===== config.mk =====
export PLATFORM = ihp-sg13g2
export DESIGN_NAME = a_rd_sched_x4_ram
export DESIGN_NICKNAME = d
export VERILOG_FILES = /design/src/rtl/a_rd_sched_x4_ram.sv
export SDC_FILE = /design/constraint.sdc
export NUM_CORES = 1
export LEC_CHECK = 0
export ABC_AREA = 1
export BUFFER_PORTS_ARGS = -buffer_cell sg13g2_buf_2
export CORE_AREA = 18 18 85 88
export DETAILED_ROUTE_END_ITERATION = 8
export DIE_AREA = 0 0 103 106
export PLACE_DENSITY = 0.91
export SYNTH_ARGS = -nofsm -noshare
export SYNTH_HDL_FRONTEND = slang
export SYNTH_SLANG_ARGS = --single-unit

===== constraint.sdc =====
create_clock -name clk_i -period 2.72 [get_ports clk_i]
set_clock_uncertainty 0.05 [all_clocks]
set_input_delay 0.136 -clock clk_i [delete_from_list [all_inputs] [get_ports clk_i]]
set_output_delay 0.136 -clock clk_i [all_outputs]
set_load 0.05 [all_outputs]

===== src/rtl/a_rd_sched_x4_ram.sv =====
`default_nettype none
// ============================================================================
// Module   : a_rd_sched_x4_ram
// Brief    : Burst read scheduler for the four-bank RAM read crossbar; the
//            optional dv/beat alignment check is enabled by A_RD_SCHED_ERR_EN.
// Revision : 1.0 - initial release
// ============================================================================
module a_rd_sched_x4_ram #(
  parameter int ADDR_W  = 10,
  parameter int RAM_LAT = 2
) (
  input  logic              clk_i,
  input  logic              rst_i,
  input  logic              cmd_valid_i,
  output logic              cmd_ready_o,
  input  logic [1:0]        cmd_bank_i,
  input  logic [ADDR_W-1:0] cmd_addr_i,
  input  logic [3:0]        cmd_len_i,
  output logic [3:0]        rd_en_o,
  output logic [ADDR_W-1:0] rd_addr_o,
  output logic [2:0]        ctrl_o,
  input  logic              xbar_dv_i,
  output logic              done_o,
  output logic              busy_o,
  output logic              err_o
);

  typedef enum logic [0:0] {
    IDLE  = 1'b0,
    BURST = 1'b1
  } state_t;

  state_t            r_state, w_state_nxt;
  logic [1:0]        r_bank, w_bank_nxt;
  logic [ADDR_W-1:0] r_addr, w_addr_nxt;
  logic [3:0]        r_rem, w_rem_nxt;
  logic              w_issue, w_last, w_accept, w_exp;

  // Beat pipeline: stage RAM_LAT-1 lines up with data leaving the RAM.
  logic [RAM_LAT-1:0] r_pv, r_pl;
  logic [1:0]         r_pb [RAM_LAT];

  function automatic logic [2:0] f_ctrl(input logic [1:0] bank);
    case (bank)
      2'd0:    f_ctrl = 3'b000;
      2'd1:    f_ctrl = 3'b001;
      2'd2:    f_ctrl = 3'b010;
      default: f_ctrl = 3'b100;
    endcase
  endfunction

  assign w_issue     = (r_state == BURST);
  assign w_last      = (r_rem == 4'd0);
  assign cmd_ready_o = ~rst_i & (~w_issue | w_last);
  assign w_accept    = cmd_valid_i & cmd_ready_o;

  always_comb begin
    w_state_nxt = r_state;
    w_bank_nxt  = r_bank;
    w_addr_nxt  = r_addr;
    w_rem_nxt   = r_rem;
    if (w_issue) begin
      w_addr_nxt = r_addr + ADDR_W'(1);
      w_rem_nxt  = r_rem - 4'd1;
      if (w_last) begin
        w_state_nxt = IDLE;
      end
    end
    // An accept on the last beat overrides the return to IDLE: no gap.
    if (w_accept) begin
      w_state_nxt = BURST;
      w_bank_nxt  = cmd_bank_i;
      w_addr_nxt  = cmd_addr_i;
      w_rem_nxt   = cmd_len_i;
    end
  end

  always_ff @(posedge clk_i) begin
    if (rst_i) begin
      r_state <= IDLE;
      r_bank  <= 2'd0;
      r_addr  <= '0;
      r_rem   <= 4'd0;
    end else begin
      r_state <= w_state_nxt;
      r_bank  <= w_bank_nxt;
      r_addr  <= w_addr_nxt;
      r_rem   <= w_rem_nxt;
    end
  end

  always_ff @(posedge clk_i) begin
    if (rst_i) begin
      r_pv <= '0;
      r_pl <= '0;
      for (int i = 0; i < RAM_LAT; i++) begin
        r_pb[i] <= 2'd0;
      end
    end else begin
      r_pv[0] <= w_issue;
      r_pl[0] <= w_issue & w_last;
      r_pb[0] <= r_bank;
      for (int i = 1; i < RAM_LAT; i++) begin
        r_pv[i] <= r_pv[i-1];
        r_pl[i] <= r_pl[i-1];
        r_pb[i] <= r_pb[i-1];
      end
    end
  end

  assign w_exp     = r_pv[RAM_LAT-1];
  assign rd_en_o   = w_issue ? (4'b0001 << r_bank) : 4'b0000;
  assign rd_addr_o = r_addr;
  assign ctrl_o    = w_exp ? f_ctrl(r_pb[RAM_LAT-1]) : 3'b000;
  assign done_o    = w_exp & r_pl[RAM_LAT-1];
  assign busy_o    = w_issue | (|r_pv);

`ifdef A_RD_SCHED_ERR_EN
  logic r_err;

  always_ff @(posedge clk_i) begin
    if (rst_i) begin
      r_err <= 1'b0;
    end else if (xbar_dv_i != w_exp) begin
      r_err <= 1'b1;
    end
  end

  assign err_o = r_err;
`else
  logic w_unused_dv;

  assign w_unused_dv = xbar_dv_i;
  assign err_o       = 1'b0;
`endif

endmodule
`default_nettype wire


==> metrics.txt, run 1 <==
Core Rows=18; post-route antenna net violation count=0; DRT Pass-1 Iters=4; half-perimeter wire length of the detailed placement result=between 3000 and 4000 um; total number of H-tree levels=2; CP cell instances=nor2_2 > nand3_1 > nand2_2 > nand3_1 > buf_1 > nand2_1 > nand2_1 > inv_1 > nor2_1 > nor3_1; synthesis warning total=1; placeable core region=4540 um2; clock sink total=25; most frequent cells in the layout=buf_2, dfrbpq_1, tiehi; clock buffers created by TritonCTS=5; number of flip-flops and latches in the synthesized netlist=25; worst reg2reg setup slack=between 1000 and 1500 ps; Final Hold Violating Endpoints=0; required time of the critical path=2750 ps; largest net degree at the start of global routing=9; Clk Latency, worst-skew pair=about 210 ps; xor/xnor cell area share of the yosys netlist=about 2.4%; count of instances resized after the clock tree is built=0; leading cell type in the layout, fill and taps excluded=buf_2; Unique masters post-synth=23; number of vias after detailed routing=about 1100; initial antenna violation count=0; Synth top area share=roughly half; Wirelength per Cell=~19 um; number of post-CTS setup repair buffers=0; timing-limited maximum frequency=roughly 690 MHz; area taken by flip-flops and latches=around 1200 um2; register area share after synthesis=between 50% and 60%; filler-free cell count of the finished design=between 200 and 250; maximum buffer depth of the clock tree=2; initial DRC count=52; clock-pin slew reported for the worst setup and hold paths after clock tree synthesis=~80 ps; global-route wire length before repair=a little under 7000 um; reported leakage power=between 100 and 150 nW; top cell family by delay on the critical path=simple AND/OR/NAND/NOR gates; via count of the first global-routing pass=1147; final wirelength=about 4300 um; start point of the worst min-delay path=cmd_addr_i[2]; Min Hold Slack=34.9 ps; Worst EP arrival=around 1500 ps; Die H=~110 um; max-fanout violation count=0; category of the worst setup path launch point=flop; Max-Slew Margin vs Limit=between 90% and 100%; Most used DFF post-synth=dfrbpq_1; GRT Total Usage=5.90%; pins over their slew limit=0; area occupied by multi-input gates=roughly 930 um2; number of instances in the synthesized netlist=between 150 and 200; time the worst path needs with I/O delays and setup=about 1400 ps; root buffer cell=buf_2; Fin Setup TNS=0 ps; nets@finish=roughly 250; number of I/O port buffers=38; starting density of the core=between 50 and 60%; status=completed; post-placement cell count=225; biggest area contributors in the synthesized netlist=dfrbpq_1, a21oi_1, nand2_1; fraction of synthesized area in multiplexers=0%; setup repair after global routing missed its margin=false; post-synth design cell area=~2400 um2; pwr dens=approximately 260 nW/um2; CTS tree=built; Filler Cells Inserted=244; kind of capture point of the worst setup path=flop; highest cell delay on the worst timing path=230 ps; largest family of logic cells by synthesized area=simple AND/OR/NAND/NOR gates; transition time at the pin with the least slew margin=approximately 210 ps; hold crit path type=primary input to flop; maximum fanout along the worst path=7; share of synthesized cell area in and, or, nand and nor gates=around a quarter; per-cell via count in the routed design=approximately 5; crit path from=r_rem[0]; grt total ovfl=0; Worst Setup Path Type=flop to flop; largest area contributor in the synthesized netlist=dfrbpq_1; final core utilization=around 65%; Top-Level Pins=41; area added between synthesis and finish=23.0%; final RePlAce weighted congestion=about 0.49; layout cell share with drive strength beyond 1=about a fifth; cts hold-fix bufs=0; mean instance size in the synthesized netlist=about 15 um2; compound-gate portion of the synthesized area=roughly 12%; worst r2r src=r_rem[0]; maximum VDD drop=about 1.5 mV; die outline width=~100 um; final number of setup-violating endpoints=0; share of the clock period used by the worst path=a little over half; number of maximum-capacitance violations=0; count of buffering cells on the critical path with inverters included=2; cell type of the slowest stage on the worst timing path=dfrbpq_1; number of antenna repair diodes=0; number of remaining DRC errors=0; total die area=between 10000 and 15000 um2; Well Taps=0
-- cell type report --
cell class	count	area share (%)
Inverter	21	3.96
Clock buffer	5	1.55
Clock inverter	3	0.557
Timing Repair Buffer	47	14.0
Sequential cell	25	41.7
Multi-Input combinational cell	106	31.8
Tie cell	26	6.43
-- power by group --
group | switching (mW) | internal, mW
sequential | 0.0105 | 0.520
clock | 0.0789 | 0.0404
combinational | 0.0684 | 0.0338
-- worst paths after layout --
check / end / depth (start not counted)
worst max-delay path: rd_addr_o[1] / 10
worst min-delay path: rd_addr_o[2] / 3
worst max register to register: rd_addr_o[1] / 10
worst min register to register: r_pb[0][2] / 1
-- logic make-up (layout without fill, tap and decap cells) --
family,Yosys count,count (layout)
AO/OA/AOI/OAI,32,32
XOR/XNOR,4,4
buffers and inverters,29,76
flip-flops,25,25
other,2,26
AND/OR/NAND/NOR,70,70
-- state kept, by name (all words and copies together), names as in the netlist --
| register | flops |
|---|---|
| rd_addr_o | 10 |
| r_pb | 4 |
| r_rem | 4 |
| r_bank | 2 |
| r_pl | 2 |
| r_pv | 2 |
| r_state | 1 |
-- cells in the mapped netlist, types with 2 or more instances --
cell type   n
buf_8       2
nor3_1     12
xor2_1      2
xnor2_1     2
dfrbpq_1   25
nor2_1     16
nor2b_1     7
nand2_1    19
o21ai_1    13
nand3_1     8
nand2b_1    2
a21oi_1    18
inv_1      20
nand4_1     3
buf_1       5
-- worst reg2reg max path, delay by kind of cell (launching register included) --
kind,cells,stage delay (ps)
buffers and inverters,2,240
DFF,1,230
and+or+nand+nor,8,820
-- through the flow --
step                      instance area [um2]  worst slack (ps)  power (mW)
final                                    2930              1280       0.752
after global routing                     2930              1120       0.782
after CTS                                2930              1290       0.755
after detailed placement                 2870              1320       0.643
after global placement                   2870              1370       0.640
after floorplan                          2560              1500       0.614
-- routing by layer --
metal   routed length (um)  share of wire, %  vias to the layer above  track usage, %
Metal1                   -                 -                      655               -
Metal2                2500                58                      464            17.4
Metal3                1660                39                       26            7.75
Metal4                 153               3.5                        0               0
Metal5                   0                 0                        -               0
(Power assumes the default switching activity.)
==> run 2, diff against run 1 <==
CORE_AREA = 18 18 87 90   (was 18 18 85 88)
DIE_AREA = 0 0 105 108   (was 0 0 103 106)
PLACE_DENSITY = 0.87   (was 0.91)
clock period = 1.43 ns   (was 2.72 ns; I/O delays follow)
==> run 2 against run 1 <==
Compared with the run above: sequential share of layout area fell by 2.5 points; first-iteration DRC count rose by 77%; register-to-register slack got worse by 1200 ps; power rose by 94%.
==> metrics.txt, run 2 (synthesis gave the netlist of run 1 again) <==
status=completed; instance area after placement=2890 um2 (+0.51%); Wirelength per Cell=19.1 um (+3.3%); final wirelength=4710 um (+9.1%); Pint=1.15 mW (+93%); pins over their slew limit=0 (unchanged); total die area=11300 um2 (+3.9%); Worst Setup Path Type=flop to flop; topmost layer with routed signal wires=Metal4; number of antenna repair diodes=0 (unchanged); number of remaining DRC errors=0 (unchanged); via count of the first global-routing pass=1154 (+0.61%); root buffer cell=buf_2; per-cell via count in the routed design=4.93 (+0.42%); Worst EP arrival=1350 ps (-130 ps); starting density of the core=51.1% (-1.5 points); placeable core region=4670 um2 (+2.9%); reported leakage power=110 nW (-2.1%); total number of H-tree levels=2 (unchanged); pwr dens=466 nW/um2 (+82%); Metal2 Wirelength=2800 um (+12%); Metal3 Wirelength=1720 um (+3.4%); grt total ovfl=0 (unchanged); area added between synthesis and finish=30.7%; post-placement cell count=227 (+0.89%); initial DRC count=92 (+77%); Well Taps=0 (unchanged); maximum fanout along the worst path=8 (+1); count of instances resized after the clock tree is built=0 (unchanged); maximum buffer depth of the clock tree=2 (unchanged); max FFs per register=10 (unchanged); time the worst path needs with I/O delays and setup=1300 ps (-139 ps); Top-Level Pins=41 (unchanged); global-route wire length before repair=7060 um (+1.7%); minimum setup slack after placement=141 ps (-1170 ps); switching pwr=0.307 mW (+95%); Min Hold Slack=15.7 ps (-19.2 ps); Flop pwr share=69.4% (-1.1 points); Sw Share=21.1% (+0.14 points); hold path cells=3 (unchanged); half-perimeter wire length of the detailed placement result=3440 um (-1.1%); setup repair after global routing missed its margin=false; clock buffers created by TritonCTS=5 (unchanged); share of the clock period used by the worst path=91.2% (+38 points); filler-free cell count of the finished design=246 (+5.6%); maximum VDD drop=13.6 mV (+810%); Die H=108 um (+1.9%); DRT Pass-1 Iters=4 (unchanged); required time of the critical path=1480 ps (-1270 ps); number of vias after detailed routing=1214 (+6.0%); CTS tree=built; clock power share=15.6% (-0.3 points); timing-limited maximum frequency=767 MHz (+11%); final RePlAce weighted congestion=0.483 (-1.6%); clock-pin slew reported for the worst setup and hold paths after clock tree synthesis=80 ps (about the same); Logic pwr share=15.0% (+1.4 points); nets@finish=265 (+5.2%); GRT Total Usage=5.79% (-0.11 points); Max-Slew Margin vs Limit=92.2% (+0.73 points); initial antenna violation count=0 (unchanged); Metal4 layer wire length in the routed design=189 um (+24%); Core Rows=18 (unchanged); Clk Latency, worst-skew pair=210 ps (about the same); Register-to-Register Path Depth=9 (-1); transition time at the pin with the least slew margin=195 ps (-18.4 ps); layout cell share with drive strength beyond 1=18.7% (-1.0 points); Final WS setup=126 ps (-1150 ps); post-route antenna net violation count=0 (unchanged); most frequent cells in the layout=buf_2, dfrbpq_1, tiehi; final number of setup-violating endpoints=0 (unchanged); largest net degree at the start of global routing=9 (unchanged); clock sink total=25 (unchanged); die outline width=105 um (+1.9%); number of maximum-capacitance violations=0 (unchanged); Layout Cell Area excl Fill=3120 um2 (+6.3%); number of I/O port buffers=38 (unchanged); Fin Setup TNS=0 ps (unchanged); Final Hold Violating Endpoints=0 (unchanged); kind of capture point of the worst setup path=flop; max-fanout violation count=0 (unchanged); leading cell type in the layout, fill and taps excluded=buf_2; hold crit path type=primary input to flop; category of the worst setup path launch point=flop
## run 2: changes by cell type in the layout (fill, tap and decap cells not counted), sizes merged
| cell | previous run | this run |
|---|---|---|
| buf | 52 | 55 |
| dlygate4sd3 | 0 | 10 |
## run 2: layout make-up
class	instances	area (um2)
clock buffers	5	45.4
flip-flops and latches	25	1220
multi-input cells	106	933
fillers	255	1550
tie cells	26	189
clock inverters	3	16.3
repair buffers	60	595
inverters	21	116
## run 2: power by group through the flow
stage	registers [mW]	clock network (mW)	logic, mW
2_1_floorplan	1.05	0	0.114
3_3_place_gp	1.03	0	0.191
3_5_place_dp	1.03	0	0.195
4_1_cts	1.01	0.237	0.205
5_1_grt	1.01	0.265	0.239
6_report	1.01	0.227	0.218
## run 2: per-layer routing
layer / track usage [%] / vias to the layer above
Metal1: - / 683
Metal2: 16.0 / 489
Metal3: 7.94 / 42
Metal4: 0.0411 / 0
Metal5: 0 / -
## run 2: per-stage QoR
stage               power, mW  util [%]
floorplan                1.17         -
global placement         1.22      61.8
detailed placement       1.22      61.8
CTS                      1.45      64.9
global route             1.51      66.8
finish                   1.45      66.8
## run 2: worst paths after layout
kind / startpoint / endpoint / slack [ps]
setup / recovery: r_rem[0] / rd_addr_o[2] / 130
hold / removal: cmd_bank_i[1] / r_bank[1] / 20
setup reg to reg: r_rem[0] / rd_addr_o[2] / 130
hold reg to reg: r_pb[0][0] / r_pb[0][2] / 220
## run 2: critical path, stage by stage (launching register included)
cell	delay, ps
dfrbpq_1	230
nor2_2	90
nand3_1	150
nand2_2	70
nand3_1	90
buf_1	130
inv_2	100
buf_1	130
o21ai_1	80
a21oi_1	70
## run 2: timing repair
action                                  CTS  global route
hold buffers                              5             5
setup buffers                             0             1
endpoints found under the setup margin    0             1
hold endpoints to repair                  5             5
